File: src/rtl/atm_pkg.sv
// ============================================================================
// Module   : atm_pkg
// Brief    : Shared opcodes, status codes, widths and the constant account table.
// Revision : 1.0
// ============================================================================
`default_nettype none

package atm_pkg;

    localparam int ACC_W      = 12;
    localparam int PIN_W      = 4;
    localparam int AMT_W      = 11;
    localparam int BAL_W      = 16;
    localparam int TABLE_SIZE = 10;
    localparam int IDX_W      = 4;

    typedef enum logic [2:0] {
        OP_AUTH     = 3'd0,
        OP_BALANCE  = 3'd1,
        OP_WITHDRAW = 3'd2,
        OP_TRANSFER = 3'd3,
        OP_LOGOUT   = 3'd4
    } op_e;

    typedef enum logic [2:0] {
        ST_OK           = 3'd0,
        ST_BAD_CRED     = 3'd1,
        ST_INSUFFICIENT = 3'd2,
        ST_NO_DEST      = 3'd3,
        ST_NOT_AUTH     = 3'd4,
        ST_LOCKED       = 3'd5,
        ST_OVERFLOW     = 3'd6,
        ST_BAD_OP       = 3'd7
    } status_e;

    localparam logic [ACC_W-1:0] ACCT_NUM [TABLE_SIZE] = '{
        12'd1,    12'd2175, 12'd2429, 12'd2125, 12'd2178,
        12'd2647, 12'd2816, 12'd2910, 12'd2299, 12'd2689
    };

    // Entry i is protected by PIN i.
    localparam logic [PIN_W-1:0] ACCT_PIN [TABLE_SIZE] = '{
        4'd0, 4'd1, 4'd2, 4'd3, 4'd4, 4'd5, 4'd6, 4'd7, 4'd8, 4'd9
    };

endpackage

`default_nettype wire

File: src/rtl/atm_acct_lookup.sv
// ============================================================================
// Module   : atm_acct_lookup
// Brief    : Sequential account-table scanner resolving two keys in parallel.
// Revision : 1.0
// ============================================================================
`default_nettype none

module atm_acct_lookup
    import atm_pkg::*;
#(
    parameter int NUM_ACCTS = TABLE_SIZE
) (
    input  logic             clk,
    input  logic             rst_n,
    input  logic             start,
    input  logic [ACC_W-1:0] src_key,
    input  logic [ACC_W-1:0] dst_key,
    output logic             done,
    output logic             src_hit,
    output logic [IDX_W-1:0] src_idx,
    output logic             dst_hit,
    output logic [IDX_W-1:0] dst_idx
);

    localparam logic [IDX_W-1:0] C_LAST_IDX = IDX_W'(NUM_ACCTS - 1);

    logic             r_busy;
    logic [IDX_W-1:0] r_idx;

    // Keys are sampled from the cycle after start; hit flags keep the first match.
    always_ff @(posedge clk or negedge rst_n) begin
        if (!rst_n) begin
            r_busy  <= 1'b0;
            r_idx   <= '0;
            done    <= 1'b0;
            src_hit <= 1'b0;
            src_idx <= '0;
            dst_hit <= 1'b0;
            dst_idx <= '0;
        end else if (start) begin
            r_busy  <= 1'b1;
            r_idx   <= '0;
            done    <= 1'b0;
            src_hit <= 1'b0;
            dst_hit <= 1'b0;
        end else if (r_busy) begin
            if (!src_hit && (ACCT_NUM[r_idx] == src_key)) begin
                src_hit <= 1'b1;
                src_idx <= r_idx;
            end
            if (!dst_hit && (ACCT_NUM[r_idx] == dst_key)) begin
                dst_hit <= 1'b1;
                dst_idx <= r_idx;
            end
            if (r_idx == C_LAST_IDX) begin
                r_busy <= 1'b0;
                done   <= 1'b1;
            end else begin
                r_idx <= r_idx + 1'b1;
            end
        end else begin
            done <= 1'b0;
        end
    end

endmodule

`default_nettype wire

File: src/rtl/atm_ledger_server.sv
// ============================================================================
// Module   : atm_ledger_server
// Brief    : Bank-side ATM responder owning balances, PIN lockout and session.
// Revision : 1.0
// ============================================================================
`default_nettype none

module atm_ledger_server
    import atm_pkg::*;
#(
    parameter int               NUM_ACCTS     = 10,
    parameter logic [BAL_W-1:0] INIT_BALANCE  = 16'd500,
    parameter int               MAX_PIN_FAILS = 3
) (
    input  logic             clk,
    input  logic             rst_n,
    input  logic             req_valid,
    output logic             req_ready,
    input  logic [2:0]       req_op,
    input  logic [ACC_W-1:0] req_acc,
    input  logic [PIN_W-1:0] req_pin,
    input  logic [ACC_W-1:0] req_dest,
    input  logic [AMT_W-1:0] req_amount,
    output logic             rsp_valid,
    input  logic             rsp_ready,
    output logic [2:0]       rsp_status,
    output logic [BAL_W-1:0] rsp_balance,
    output logic             session_active
);

    localparam int               FAIL_W       = $clog2(MAX_PIN_FAILS + 1);
    localparam logic [FAIL_W-1:0] C_LOCK_AT   = FAIL_W'(MAX_PIN_FAILS - 1);

    localparam logic [1:0] S_IDLE   = 2'd0;
    localparam logic [1:0] S_LOOKUP = 2'd1;
    localparam logic [1:0] S_EXEC   = 2'd2;
    localparam logic [1:0] S_RESP   = 2'd3;

    logic [1:0]        r_state, w_state_nxt;
    logic [2:0]        r_op;
    logic [ACC_W-1:0]  r_acc, r_dest;
    logic [PIN_W-1:0]  r_pin;
    logic [AMT_W-1:0]  r_amt;
    logic [BAL_W-1:0]  r_bal   [TABLE_SIZE];
    logic [FAIL_W-1:0] r_fails [TABLE_SIZE];
    logic [TABLE_SIZE-1:0] r_locked;
    logic              r_sess;
    logic [IDX_W-1:0]  r_sidx;

    logic              w_accept;
    logic              lk_done, lk_src_hit, lk_dst_hit;
    logic [IDX_W-1:0]  lk_src_idx, lk_dst_idx;

    status_e           w_status;
    logic [BAL_W-1:0]  w_rsp_bal;
    logic              w_sess_nxt;
    logic [IDX_W-1:0]  w_sidx_nxt;
    logic              w_src_we, w_dst_we, w_fail_inc, w_fail_clr, w_lock;
    logic [BAL_W-1:0]  w_src_new, w_dst_new;
    logic [BAL_W-1:0]  w_src_bal, w_dst_bal, w_amt_ext;
    logic [BAL_W:0]    w_dst_sum;

    assign w_accept       = req_valid && req_ready;
    assign session_active = r_sess;

    atm_acct_lookup #(
        .NUM_ACCTS (NUM_ACCTS)
    ) u_lookup (
        .clk     (clk),
        .rst_n   (rst_n),
        .start   (w_accept),
        .src_key (r_acc),
        .dst_key (r_dest),
        .done    (lk_done),
        .src_hit (lk_src_hit),
        .src_idx (lk_src_idx),
        .dst_hit (lk_dst_hit),
        .dst_idx (lk_dst_idx)
    );

    always_ff @(posedge clk or negedge rst_n) begin
        if (!rst_n) begin
            r_state <= S_IDLE;
        end else begin
            r_state <= w_state_nxt;
        end
    end

    always_comb begin
        w_state_nxt = r_state;
        case (r_state)
            S_IDLE:   if (w_accept) w_state_nxt = S_LOOKUP;
            S_LOOKUP: if (lk_done) w_state_nxt = S_EXEC;
            S_EXEC:   w_state_nxt = S_RESP;
            S_RESP:   if (rsp_valid && rsp_ready) w_state_nxt = S_IDLE;
            default:  w_state_nxt = S_IDLE;
        endcase
    end

    assign w_src_bal = r_bal[r_sidx];
    assign w_dst_bal = r_bal[lk_dst_idx];
    assign w_amt_ext = {{(BAL_W-AMT_W){1'b0}}, r_amt};
    assign w_dst_sum = {1'b0, w_dst_bal} + {1'b0, w_amt_ext};

    // Outcome of the captured request; only consumed while in EXEC.
    always_comb begin
        w_status   = ST_OK;
        w_rsp_bal  = '0;
        w_sess_nxt = r_sess;
        w_sidx_nxt = r_sidx;
        w_src_we   = 1'b0;
        w_src_new  = w_src_bal - w_amt_ext;
        w_dst_we   = 1'b0;
        w_dst_new  = w_dst_sum[BAL_W-1:0];
        w_fail_inc = 1'b0;
        w_fail_clr = 1'b0;
        w_lock     = 1'b0;
        case (r_op)
            OP_AUTH: begin
                w_sess_nxt = 1'b0;
                if (!lk_src_hit) begin
                    w_status = ST_BAD_CRED;
                end else if (r_locked[lk_src_idx]) begin
                    w_status = ST_LOCKED;
                end else if (r_pin != ACCT_PIN[lk_src_idx]) begin
                    w_status   = ST_BAD_CRED;
                    w_fail_inc = 1'b1;
                    w_lock     = (r_fails[lk_src_idx] == C_LOCK_AT);
                end else begin
                    w_fail_clr = 1'b1;
                    w_sess_nxt = 1'b1;
                    w_sidx_nxt = lk_src_idx;
                    w_rsp_bal  = r_bal[lk_src_idx];
                end
            end
            OP_BALANCE, OP_WITHDRAW, OP_TRANSFER: begin
                if (!r_sess) begin
                    w_status = ST_NOT_AUTH;
                end else begin
                    w_rsp_bal = w_src_bal;
                    if (r_op == OP_WITHDRAW) begin
                        if (w_amt_ext > w_src_bal) begin
                            w_status = ST_INSUFFICIENT;
                        end else begin
                            w_src_we  = 1'b1;
                            w_rsp_bal = w_src_new;
                        end
                    end else if (r_op == OP_TRANSFER) begin
                        if (!lk_dst_hit) begin
                            w_status = ST_NO_DEST;
                        end else if (w_amt_ext > w_src_bal) begin
                            w_status = ST_INSUFFICIENT;
                        end else if (w_dst_sum[BAL_W]) begin
                            w_status = ST_OVERFLOW;
                        end else if (lk_dst_idx != r_sidx) begin
                            w_src_we  = 1'b1;
                            w_dst_we  = 1'b1;
                            w_rsp_bal = w_src_new;
                        end
                    end
                end
            end
            OP_LOGOUT: w_sess_nxt = 1'b0;
            default:   w_status = ST_BAD_OP;
        endcase
    end

    always_ff @(posedge clk or negedge rst_n) begin
        if (!rst_n) begin
            req_ready   <= 1'b0;
            rsp_valid   <= 1'b0;
            rsp_status  <= '0;
            rsp_balance <= '0;
            r_sess      <= 1'b0;
            r_sidx      <= '0;
            r_op        <= '0;
            r_acc       <= '0;
            r_dest      <= '0;
            r_pin       <= '0;
            r_amt       <= '0;
        end else begin
            req_ready <= (w_state_nxt == S_IDLE);
            if (w_accept) begin
                r_op   <= req_op;
                r_acc  <= req_acc;
                r_dest <= req_dest;
                r_pin  <= req_pin;
                r_amt  <= req_amount;
            end
            if (r_state == S_EXEC) begin
                rsp_valid   <= 1'b1;
                rsp_status  <= w_status;
                rsp_balance <= w_rsp_bal;
                r_sess      <= w_sess_nxt;
                r_sidx      <= w_sidx_nxt;
            end else if (rsp_valid && rsp_ready) begin
                rsp_valid <= 1'b0;
            end
        end
    end

    always_ff @(posedge clk or negedge rst_n) begin
        if (!rst_n) begin
            for (int i = 0; i < TABLE_SIZE; i++) begin
                r_bal[i]   <= INIT_BALANCE;
                r_fails[i] <= '0;
            end
            r_locked <= '0;
        end else if (r_state == S_EXEC) begin
            for (int i = 0; i < TABLE_SIZE; i++) begin
                if (w_src_we && (r_sidx == IDX_W'(i)))
                    r_bal[i] <= w_src_new;
                if (w_dst_we && (lk_dst_idx == IDX_W'(i)))
                    r_bal[i] <= w_dst_new;
                if (lk_src_idx == IDX_W'(i)) begin
                    if (w_fail_clr)
                        r_fails[i] <= '0;
                    else if (w_fail_inc)
                        r_fails[i] <= r_fails[i] + 1'b1;
                    if (w_lock)
                        r_locked[i] <= 1'b1;
                end
            end
        end
    end

endmodule

`default_nettype wire

File: config.mk
export PLATFORM = asap7
export DESIGN_NAME = atm_ledger_server
export DESIGN_NICKNAME = d
export VERILOG_FILES = /design/src/rtl/atm_pkg.sv /design/src/rtl/atm_acct_lookup.sv /design/src/rtl/atm_ledger_server.sv
export SDC_FILE = /design/constraint.sdc
export NUM_CORES = 1
export LEC_CHECK = 0
export BUFFER_PORTS_ARGS = -buffer_cell BUFx2_ASAP7_75t_R
export CAP_MARGIN = 20
export CORE_MARGIN = 2
export CORE_UTILIZATION = 35
export CORNER = TC
export CTS_CLUSTER_DIAMETER = 15
export DETAILED_ROUTE_END_ITERATION = 7
export PLACE_DENSITY = 0.54
export SETUP_SLACK_MARGIN = 40.0
export SKIP_LAST_GASP = 1
export SLEW_MARGIN = 40
export SYNTH_ARGS = -nofsm -noshare
export SYNTH_HDL_FRONTEND = slang
export SYNTH_SLANG_ARGS = --single-unit
export TNS_END_PERCENT = 100
File: constraint.sdc
# times in ps, capacitances in fF
create_clock -name clk -period 995 [get_ports clk]
set_input_delay 99.5 -clock clk [delete_from_list [all_inputs] [get_ports clk]]
set_output_delay 99.5 -clock clk [all_outputs]
set_load 1 [all_outputs]
==> impl_metrics.env, run 1 <==
export IMPL_gr_usage_all_layers_pct=10.1
export IMPL_outcome="finished, final reports clean"
export IMPL_yosys_warnings=1
export IMPL_synthFlopType="DFFASRHQNx1"
export IMPL_post_cts_hold_buffer_count=0
export IMPL_syn_inst=2524
export IMPL_synthDominantAreaCellType="DFFASRHQNx1"
export IMPL_synth_simple_gate_area_share_pct=22.2
export IMPL_synth_comb_area_leader="compound AO/OA/AOI/OAI gates"
export IMPL_cts_resized_gates=0
export IMPL_rows=111
export IMPL_floorplan_die_height_um=34.3
export IMPL_worstHoldPathType="primary input to async pin"
export IMPL_diodes=0
export IMPL_cellPowerDensity_nw_per_um2=4740
export IMPL_path_class="register to register"
export IMPL_finClkSkew_ps=10.2
export IMPL_gr_total_overflow=0
export IMPL_instances_no_fill=3043
export IMPL_post_route_ant_nets=0
export IMPL_clock_sinks=276
export IMPL_post_place_cells=3002
export IMPL_slew_violations=0
export IMPL_netlist_area_leader_share_pct=32.5
export IMPL_tritoncts_num_buffers=19
export IMPL_first_pass_grt_wire_length_um=14700
export IMPL_floorplan_die_area_um2=1180
export IMPL_drt_iter0_markers=641
export IMPL_worst_path_buf_inv=2
export IMPL_grt_max_degree=90
export IMPL_htree_num_levels=1
export IMPL_slew_limit_headroom_pct=41.6
export IMPL_lkg_pwr_nw=314
export IMPL_wl_m3_um=5110
export IMPL_compound_gate_fraction_of_synth_area_pct=33.3
export IMPL_routedLengthm2_um=3870
export IMPL_timing_critical_path_arrival_ps=1006
export IMPL_setup_viol=0
export IMPL_worst_setup_path_start_kind="register"
export IMPL_worst_path_max_delay_cell="DFFASRHQNx1"
export IMPL_clock_root_buffer="BUFx8"
export IMPL_finalWirelength_um=10400
export IMPL_via_per_inst=8.84
export IMPL_wl_m4_um=1150
export IMPL_synthArstFlopShare_pct=100
export IMPL_ys_types=48
export IMPL_post_synth_instance_area_um2=322
export IMPL_slowest_delay_ps=129
export IMPL_post_route_min_period_ps=939
export IMPL_synth_xor_area_share_pct=3.10
export IMPL_finalCritPeriodShare_pct=94.4
export IMPL_path_delay_family="compound AO/OA/AOI/OAI gates"
export IMPL_path_cells="BUFx10, INVx1, AO211x2, AND4x1, AO21x1, XNOR2x2, AND4x2, AO21x2, AO22x2, AOI221x1, AND4x1, AO32x1, OA211x2, AOI21x1"
export IMPL_drive_gt1_share_pct=31.4
export IMPL_postSynthRegisterBits=276
export IMPL_tightest_slew_ps=187
export IMPL_worst_endpoint_required_ps=1062
export IMPL_gp_routability_congestion=0.633
export IMPL_grt_setup_unrepaired="no"
export IMPL_synth_area_top_cells="DFFASRHQNx1, OA211x2, NAND2x1, AO21x1, OA21x2"
export IMPL_initial_core_util_pct=35.5
export IMPL_drtPass1Iterations=6
export IMPL_detailedPlacementHpwl_um=7880
export IMPL_timing_hold_violations_final=0
export IMPL_mostFrequentLayoutCells="NAND2x1, DFFASRHQNx1, TIEHIx1"
export IMPL_insertion_delay_ps=93
export IMPL_post_drt_wl_per_cell_um=3.43
export IMPL_worst_path_max_fanout=62
export IMPL_io_pins=68
export IMPL_route_detailed_drc=0
export IMPL_layout_cells_most_common="NAND2x1"
export IMPL_vias_in_the_first_global_route=22400
export IMPL_post_cts_repair_setup_buffers=0
export IMPL_fraction_of_the_mapped_netlist_area_in_adder_cells_pct=0.720
export IMPL_max_clock_freq_ghz=1.07
export IMPL_setup_total_negative_slack_ps=0
export IMPL_postSynthAreaPerCell_um2=0.128
export IMPL_ir_drop_mv=3.15
export IMPL_core_area_um2=906
export IMPL_max_cap_violations=0
export IMPL_tritoncts_clock_tree="built"
export IMPL_width_of_the_chip_um=34.3
export IMPL_max_clock_path_buffers=3
export IMPL_cts_clock_pin_slew_for_the_worst_setup_and_hold_paths_ps=19
export IMPL_crit_top_cell="AND4x1"
export IMPL_finish_net_count=2802
export IMPL_synth_seq_area_share_pct=32.5
export IMPL_routed_via_count=26900
export IMPL_io_buffer_count=67
export IMPL_areaGrowthSynthToFinish_pct=8.21
export IMPL_worstSetupEndpointType="register"
## where the power goes
part | switching, mW | internal [mW]
Combinational | 0.630 | 0.429
Clock | 0.133 | 0.136
Sequential | 0.0617 | 0.260
Total | 0.825 | 0.825
## cells by family after synthesis
logic type	Yosys count
DFF	276
and+or+nand+nor	800
other	1
xor gates and xnor gates	62
buffers and inverters	421
adders and majority gates	16
AOI/OAI and AO/OA	948
## worst paths after layout
check                                    startpoint          end  slack [ps]  cells after the start
min in group clk                         req_acc[8]     r_acc[8]          29                      2
max in group asynchronous                     rst_n     r_bal[4]         722                      5
worst min-delay path                          rst_n    r_bal[78]           7                      1
worst min register to register          r_locked[4]  r_locked[4]          54                      1
worst max register to register  u_lookup.dst_idx[1]    r_bal[85]          56                     14
worst max-delay path            u_lookup.dst_idx[1]    r_bal[85]          56                     14
## synth_stat cells (60+ instances only)
cell type / instances
AND2x2: 101
AND3x1: 73
AO21x1: 239
AOI21x1: 78
BUFx2: 160
DFFASRHQNx1: 276
INVx1: 206
NAND2x1: 356
NOR2x1: 82
OA211x2: 269
OA21x2: 151
OR2x2: 60
OR3x1: 64
## stage by stage
| step | setup slack, ps | hold slack [ps] | total power [mW] | util [%] | cell area, um2 |
|---|---|---|---|---|---|
| final | 56.1 | 7.18 | 1.65 | 38.4 | 348 |
| after global routing | 78.3 | 2.34 | 1.69 | 38.4 | 348 |
| after CTS | 126 | 10.1 | 1.63 | 38.2 | 346 |
| after detailed placement | 129 | 54.7 | 1.36 | 37.4 | 339 |
| after global placement | 140 | 54.0 | 1.35 | 36.9 | 334 |
| after floorplan | 117 | 52.5 | 1.17 | - | 334 |
## layout make-up
type	instances	area (um2)
fill	4509	558
tie	276	12.1
tap	278	8.11
multi-input combinational	1826	191
timing repair buffer	145	16.3
clock inverter	11	1.02
inverter	209	9.21
clock buffer	22	6.14
sequential	276	105
## metal layers
layer	track usage (%)	vias to the layer above	part of all wire [%]
M7	0	-	0
M6	0	0	0.019
M2	24.2	15500	37
M1	-	9080	-
M4	2.10	211	11
M3	20.8	2109	49
M5	1.95	4	3.0
## registers in the layout (all words and copies together), names as in the netlist, 2 cells and up
name	flops
u_lookup.src_idx	4
r_sidx	4
r_dest	12
r_fails	20
r_pin	4
r_locked	10
r_op	3
r_state	2
u_lookup.dst_idx	4
rsp_balance	16
r_bal	160
u_lookup.r_idx	4
rsp_status	3
r_amt	11
r_acc	12
Note: power is estimated with default switching activity, not from simulation.
==> run 2: changes to the inputs <==
--- a/config.mk
+++ b/config.mk
@@ -12,7 +12,7 @@
 export CORNER = TC
 export CTS_CLUSTER_DIAMETER = 15
 export DETAILED_ROUTE_END_ITERATION = 7
-export PLACE_DENSITY = 0.54
+export PLACE_DENSITY = 0.56
 export SETUP_SLACK_MARGIN = 40.0
 export SKIP_LAST_GASP = 1
 export SLEW_MARGIN = 40
==> constraint.sdc (replaced) <==
# times in ps, capacitances in fF
create_clock -name clk -period 800 [get_ports clk]
set_input_delay 80 -clock clk [delete_from_list [all_inputs] [get_ports clk]]
set_output_delay 80 -clock clk [all_outputs]
set_load 1 [all_outputs]
==> run 2 against run 1 <==
Compared with the run above: fmax grew 26%; register-to-register slack lost 3 ps; clock skew grew 1.0 ps; critical path type unchanged.
==> impl_metrics.env, run 2 (same netlist as run 1, synthesis figures left out) <==
export IMPL_post_drt_wl_per_cell_um=3.55
export IMPL_rows=111
export IMPL_gr_total_overflow=0
export IMPL_path_class="register to register"
export IMPL_grt_max_degree=100
export IMPL_slowest_delay_ps=88
export IMPL_instances_no_fill=3122
export IMPL_tritoncts_clock_tree="built"
export IMPL_crit_path_launch="u_lookup.dst_idx[0]"
export IMPL_areaGrowthSynthToFinish_pct=10.6
export IMPL_setup_viol=0
export IMPL_clock_root_buffer="BUFx8"
export IMPL_slew_violations=0
export IMPL_grt_setup_unrepaired="no"
export IMPL_p_total_mw=2.08
export IMPL_hold_path_startpoint="req_dest[10]"
export IMPL_reg2regPathDepth=19
export IMPL_finalCritPeriodShare_pct=93.3
export IMPL_timing_critical_path_arrival_ps=814
export IMPL_post_place_cells=3070
export IMPL_worst_path_max_delay_cell="DFFASRHQNx1"
export IMPL_floorplan_die_height_um=34.3
export IMPL_detailedPlacementHpwl_um=7950
export IMPL_post_route_ant_nets=0
export IMPL_cts_clock_pin_slew_for_the_worst_setup_and_hold_paths_ps=24
export IMPL_vias_in_the_first_global_route=23200
export IMPL_finish_net_count=2882
export IMPL_largest_register="r_bal"
export IMPL_mostFrequentLayoutCells="NAND2x1, DFFASRHQNx1, TIEHIx1"
export IMPL_insertion_delay_ps=93
export IMPL_ir_drop_mv=2.62
export IMPL_regToRegStartpoint="u_lookup.dst_idx[0]"
export IMPL_whs_path_depth=2
export IMPL_worstHoldPathType="primary input to register"
export IMPL_outcome="finished, final reports clean"
export IMPL_post_route_min_period_ps=747
export IMPL_drt_iter0_markers=839
export IMPL_finalWirelength_um=11100
export IMPL_diodes=0
export IMPL_tritoncts_num_buffers=19
export IMPL_worst_setup_path_start_kind="register"
export IMPL_floorplan_die_area_um2=1180
export IMPL_drtPass1Iterations=4
export IMPL_setup_total_negative_slack_ps=0
export IMPL_finClkSkew_ps=11.2
export IMPL_lkg_pwr_nw=333
export IMPL_worst_hold_path_endpoint="r_dest[10]"
export IMPL_path_cells="INVx2, OA211x2, OR3x1, AO32x1, NAND2x1, FAx1, AND2x2, OR3x1, AO221x1, AND4x2, AO21x2, AO22x2, AO221x1, BUFx6f, OR4x2, BUFx6f, NAND2x1, OA211x2, AO21x1"
export IMPL_width_of_the_chip_um=34.3
export IMPL_gp_routability_congestion=0.626
export IMPL_r2r_setup_slack_ps=53
export IMPL_max_clock_path_buffers=3
export IMPL_worst_endpoint_required_ps=867
export IMPL_crit_reg2reg_capture="r_bal[82]"
export IMPL_htree_num_levels=1
export IMPL_cellPowerDensity_nw_per_um2=5850
export IMPL_initial_core_util_pct=35.5
export IMPL_max_clock_freq_ghz=1.34
export IMPL_gr_usage_all_layers_pct=10.7
export IMPL_timing_hold_violations_final=0
export IMPL_layout_cells_most_common="NAND2x1"
export IMPL_top_regs="r_bal x160, r_fails x20, rsp_balance x16"
export IMPL_final_fill_count=4538
export IMPL_max_cap_violations=0
export IMPL_drive_gt1_share_pct=33.3
export IMPL_tightest_slew_ps=187
export IMPL_io_buffer_count=67
export IMPL_slew_limit_headroom_pct=41.5
export IMPL_worst_path_max_fanout=14
export IMPL_routed_via_count=27600
export IMPL_route_detailed_drc=0
export IMPL_worstSetupEndpointType="register"
export IMPL_clock_sinks=276
export IMPL_first_pass_grt_wire_length_um=15400
export IMPL_io_pins=68
export IMPL_core_area_um2=906
export IMPL_via_per_inst=8.84
export IMPL_largest_reg_flops=160
-- run 2: changes by cell type in the layout (fill, tap and decap cells not counted), sizes merged --
cell	delta
BUF	+85
INV	-7
XOR2	+1
-- run 2: final cells by class --
cell class | count | area [um2] | area share, %
multi-input combinational | 1827 | 191 | 53.7
sequential | 276 | 105 | 29.4
timing repair buffer | 224 | 23.4 | 6.58
tie | 276 | 12.1 | 3.39
inverter | 209 | 9.21 | 2.59
tap | 278 | 8.11 | 2.28
clock buffer | 28 | 6.81 | 1.91
clock inverter | 4 | 0.437 | 0.123
-- run 2: worst max-delay path by stage --
stage	end	cells past startpoint
floorplan	r_bal[86]	28
global placement	r_bal[107]	19
detailed placement	r_bal[43]	19
CTS	r_bal[43]	19
global route	r_bal[150]	19
finish	r_bal[82]	19
-- run 2: layer usage --
layer  up-vias  wire [um]  global-route usage, %
M7           -         15                  0.136
M6           4          4                      0
M5           6        314                   2.01
M4         246       1550                   3.36
M3        2491       5270                   21.4
M2       15600       3910                   25.1
M1        9240          -                      -
-- run 2: timing repair --
| action | CTS | global route |
|---|---|---|
| endpoints found under the setup margin | 0 | 27 |
| setup buffers | 0 | 4 |
| resized for setup | 0 | 1 |
| hold endpoints to repair | 12 | 5 |
| hold buffers | 1 | 5 |
-- run 2: worst max-delay path: cells and delay by family, from the launching register on --
family	cells	cell delay [ps]
buffers and inverters	3	93
adders and majority gates	1	40
and+or+nand+nor	7	223
AOI/OAI and AO/OA	8	269
DFF	1	88
-- run 2: through the flow --
stage | util [%] | cell area, um2 | worst slack (ps) | hold WS (ps)
after floorplan | - | 336 | 23.3 | 52.5
after global routing | 39.3 | 356 | 42.4 | -0.0180
final | 39.3 | 356 | 53.3 | 5.00
after detailed placement | 38.1 | 345 | 62.0 | 54.0
after CTS | 38.9 | 352 | 53.7 | 2.73
after global placement | 37.9 | 343 | 59.0 | 53.8
-- run 2: report_power, final --
part	leakage, nW	switching, mW	internal, mW
clock network	11.0	0.160	0.179
logic	281	0.797	0.553
registers	40.7	0.0681	0.323
total	333	1.03	1.06
==> run 3: changes to the inputs <==
--- a/config.mk
+++ b/config.mk
@@ -18,5 +18,7 @@
 export SLEW_MARGIN = 40
 export SYNTH_ARGS = -nofsm -noshare
 export SYNTH_HDL_FRONTEND = slang
+export SYNTH_HIERARCHICAL = 1
+export SYNTH_MINIMUM_KEEP_SIZE = 0
 export SYNTH_SLANG_ARGS = --single-unit
 export TNS_END_PERCENT = 100
==> run 3 against run 2 <==
Compared with the run above: first-iteration DRC count grew 13%; via count up 4.8%; final cell count grew 6.7%; wire length up 4.8%; synthesized cell count increased by 9.5%; setup slack lost 9.8 ps; largest power group unchanged; sequential power hardly changed; clock-buffer cell count down 1; critical endpoint is now r_bal[108]; fmax decreased by 1.3%; hold slack improved by 0.22 ps; sequential share of layout area is 0.95 points lower.
==> impl_metrics.env, run 3 <==
export IMPL_via_per_inst=8.69
export IMPL_gr_total_overflow=0
export IMPL_htree_num_levels=1
export IMPL_floorplan_die_area_um2=1230
export IMPL_finalCritPeriodShare_pct=94.6
export IMPL_tritoncts_clock_tree="built"
export IMPL_synthArstFlopShare_pct=100
export IMPL_mostFrequentLayoutCells="AO21x1, NAND2x1, DFFASRHQNx1, TIEHIx1, INVx1"
export IMPL_gp_routability_congestion=0.645
export IMPL_postSynthRegisterBits=276
export IMPL_slew_limit_headroom_pct=25.3
export IMPL_post_synth_instance_area_um2=337
export IMPL_ys_types=54
export IMPL_synthMostInstantiatedCell="AO21x1"
export IMPL_path_class="register to register"
export IMPL_worst_endpoint_required_ps=871
export IMPL_timing_critical_path_arrival_ps=828
export IMPL_max_clock_freq_ghz=1.32
export IMPL_core_area_um2=954
export IMPL_grt_max_degree=89
export IMPL_drtPass1Iterations=6
export IMPL_largest_reg_flops=160
export IMPL_syn_inst=2764
export IMPL_synth_seq_area_share_pct=31.0
export IMPL_largest_register="r_bal"
export IMPL_diodes=0
export IMPL_io_buffer_count=67
export IMPL_finalWirelength_um=11600
export IMPL_post_route_min_period_ps=756
export IMPL_timing_hold_violations_final=0
export IMPL_post_drt_wl_per_cell_um=3.48
export IMPL_synthFlopType="DFFASRHQNx1"
export IMPL_synthDominantAreaCellType="DFFASRHQNx1"
export IMPL_yosys_warnings=33
export IMPL_width_of_the_chip_um=35.1
export IMPL_clock_root_buffer="BUFx8"
export IMPL_r2r_setup_slack_ps=44
export IMPL_drive_gt1_share_pct=31.4
export IMPL_seqCellArea_um2=105
export IMPL_floorplan_die_height_um=35.1
export IMPL_route_detailed_drc=0
export IMPL_worst_path_buf_inv=4
export IMPL_final_fill_count=4746
export IMPL_postSynthAreaPerCell_um2=0.122
export IMPL_worst_setup_path_start_kind="register"
export IMPL_max_cap_violations=0
export IMPL_netlist_area_leader_share_pct=31.0
export IMPL_slowest_delay_ps=69
export IMPL_io_pins=68
export IMPL_layout_setup_ws_ps=43.6
export IMPL_most_instantiated_cells_after_synthesis="AO21x1, NAND2x1, DFFASRHQNx1"
export IMPL_reg2regPathDepth=16
export IMPL_setup_total_negative_slack_ps=0
export IMPL_finClkSkew_ps=10.8
export IMPL_regToRegStartpoint="u_lookup/dst_idx[1]"
export IMPL_drt_iter0_markers=951
export IMPL_areaGrowthSynthToFinish_pct=8.97
export IMPL_postLayoutCellArea_um2=368
export IMPL_layout_cells_most_common="AO21x1"
export IMPL_crit_path_launch="u_lookup/dst_idx[1]"
export IMPL_cellPowerDensity_nw_per_um2=6120
export IMPL_top_regs="r_bal x160, r_fails x20, rsp_balance x16"
export IMPL_outcome="finished, final reports clean"
export IMPL_multi_input_comb_area_um2=204
export IMPL_utilization_pct=38.5
export IMPL_lkg_pwr_nw=343
export IMPL_insertion_delay_ps=95
export IMPL_first_pass_grt_wire_length_um=16100
export IMPL_cts_clock_pin_slew_for_the_worst_setup_and_hold_paths_ps=16
export IMPL_worstSetupEndpoint="r_bal[108]"
export IMPL_vias_in_the_first_global_route=24300
export IMPL_grt_setup_unrepaired="no"
export IMPL_placed_cell_area_um2=354
export IMPL_worst_path_max_fanout=60
export IMPL_placement_setup_worst_slack_ps=10.7
export IMPL_tritoncts_num_buffers=19
export IMPL_routed_via_count=28900
export IMPL_max_clock_path_buffers=3
export IMPL_finish_net_count=3083
export IMPL_ir_drop_mv=2.15
export IMPL_path_delay_family="simple AND/OR/NAND/NOR gates"
export IMPL_rows=114
export IMPL_crit_reg2reg_capture="r_bal[108]"
export IMPL_post_route_ant_nets=0
export IMPL_clock_sinks=276
export IMPL_worst_path_stages=16
export IMPL_initial_core_util_pct=35.4
export IMPL_gr_usage_all_layers_pct=10.8
export IMPL_synth_area_top_cells="DFFASRHQNx1, AO21x1, NAND2x1, OA21x2, OA211x2"
export IMPL_worstHoldPathType="primary input to register"
export IMPL_detailedPlacementHpwl_um=8130
export IMPL_slew_violations=0
export IMPL_setup_viol=0
export IMPL_worst_path_max_delay_cell="DFFASRHQNx1"
export IMPL_path_cells="INVx3, BUFx10, NOR2x2, BUFx3, OA211x2, OR3x1, AND3x1, AND2x2, AO22x1, AND2x2, OR3x1, OR5x2, OAI21x1, BUFx6f, AO21x1, OA21x2"
export IMPL_tightest_slew_ps=239
export IMPL_worstSetupEndpointType="register"
-- run 3: per-stage QoR --
| step | hold WS (ps) | total power [mW] | cells |
|---|---|---|---|
| 6_report | 5.22 | 2.25 | 3331 |
| 5_1_grt | 0.811 | 2.31 | 3331 |
| 4_1_cts | 0.0410 | 2.20 | 3312 |
| 3_5_place_dp | 55.4 | 1.85 | 3257 |
| 3_3_place_gp | 55.1 | 1.82 | 3246 |
| 2_1_floorplan | 52.9 | 1.60 | 3038 |
-- run 3: worst min-delay path by stage --
| stage | startpoint | end | slack [ps] | depth (start not counted) |
|---|---|---|---|---|
| floorplan | r_locked[6] | r_locked[6] | 53 | 1 |
| global placement | r_locked[6] | r_locked[6] | 55 | 1 |
| detailed placement | r_locked[3] | r_locked[3] | 55 | 1 |
| CTS | req_acc[10] | r_acc[10] | 0.04 | 2 |
| global route | req_op[0] | r_op[0] | 0.8 | 2 |
| finish | req_pin[1] | r_pin[1] | 5 | 2 |
-- run 3: final cells by class --
| class | count | share of cell area [%] |
|---|---|---|
| well taps | 286 | 2.27 |
| multi-input cells | 2009 | 55.3 |
| clock buffers | 27 | 1.86 |
| flip-flops and latches | 276 | 28.5 |
| inverters | 256 | 3.10 |
| clock inverters | 6 | 0.167 |
| repair buffers | 195 | 5.53 |
| tie cells | 276 | 3.28 |
-- run 3: routing by layer --
layer	vias to the layer above	part of all wire (%)	global-route usage (%)	wire, um
M2	16400	34	24.5	4000
M7	-	0.18	0.0678	21
M1	9821	-	-	-
M3	2436	47	21.7	5510
M5	17	3.6	2.49	412
M6	10	0.069	0.00494	8
M4	289	14	3.87	1650
-- run 3: logic make-up (layout without fill, tap and decap cells) --
logic type / count (synthesis) / in the layout / share of synthesized area (%)
buffers and inverters: 477 / 484 / 8.74
DFF: 276 / 276 / 31.0
other: 2 / 276 / 0.0259
adders and majority gates: 15 / 15 / 0.670
AOI/OAI and AO/OA: 1044 / 1044 / 33.0
and+or+nand+nor: 897 / 897 / 24.0
xor gates and xnor gates: 53 / 53 / 2.53
-- run 3: power breakdown --
group,total [mW],leakage (nW),switching (mW),internal (mW)
combinational,1.51,291,0.876,0.634
clock,0.347,11.3,0.165,0.182
sequential,0.393,40.3,0.0704,0.323
-- run 3: repair_timing --
item / in CTS / in global routing
setup buffers: 16 / 9
pin swaps: 4 / 5
gates resized for setup: 5 / 6
hold endpoints to repair: 7 / 2
endpoints found under the setup margin: 140 / 138
cloned: 0 / 0
hold buffers: 6 / 1
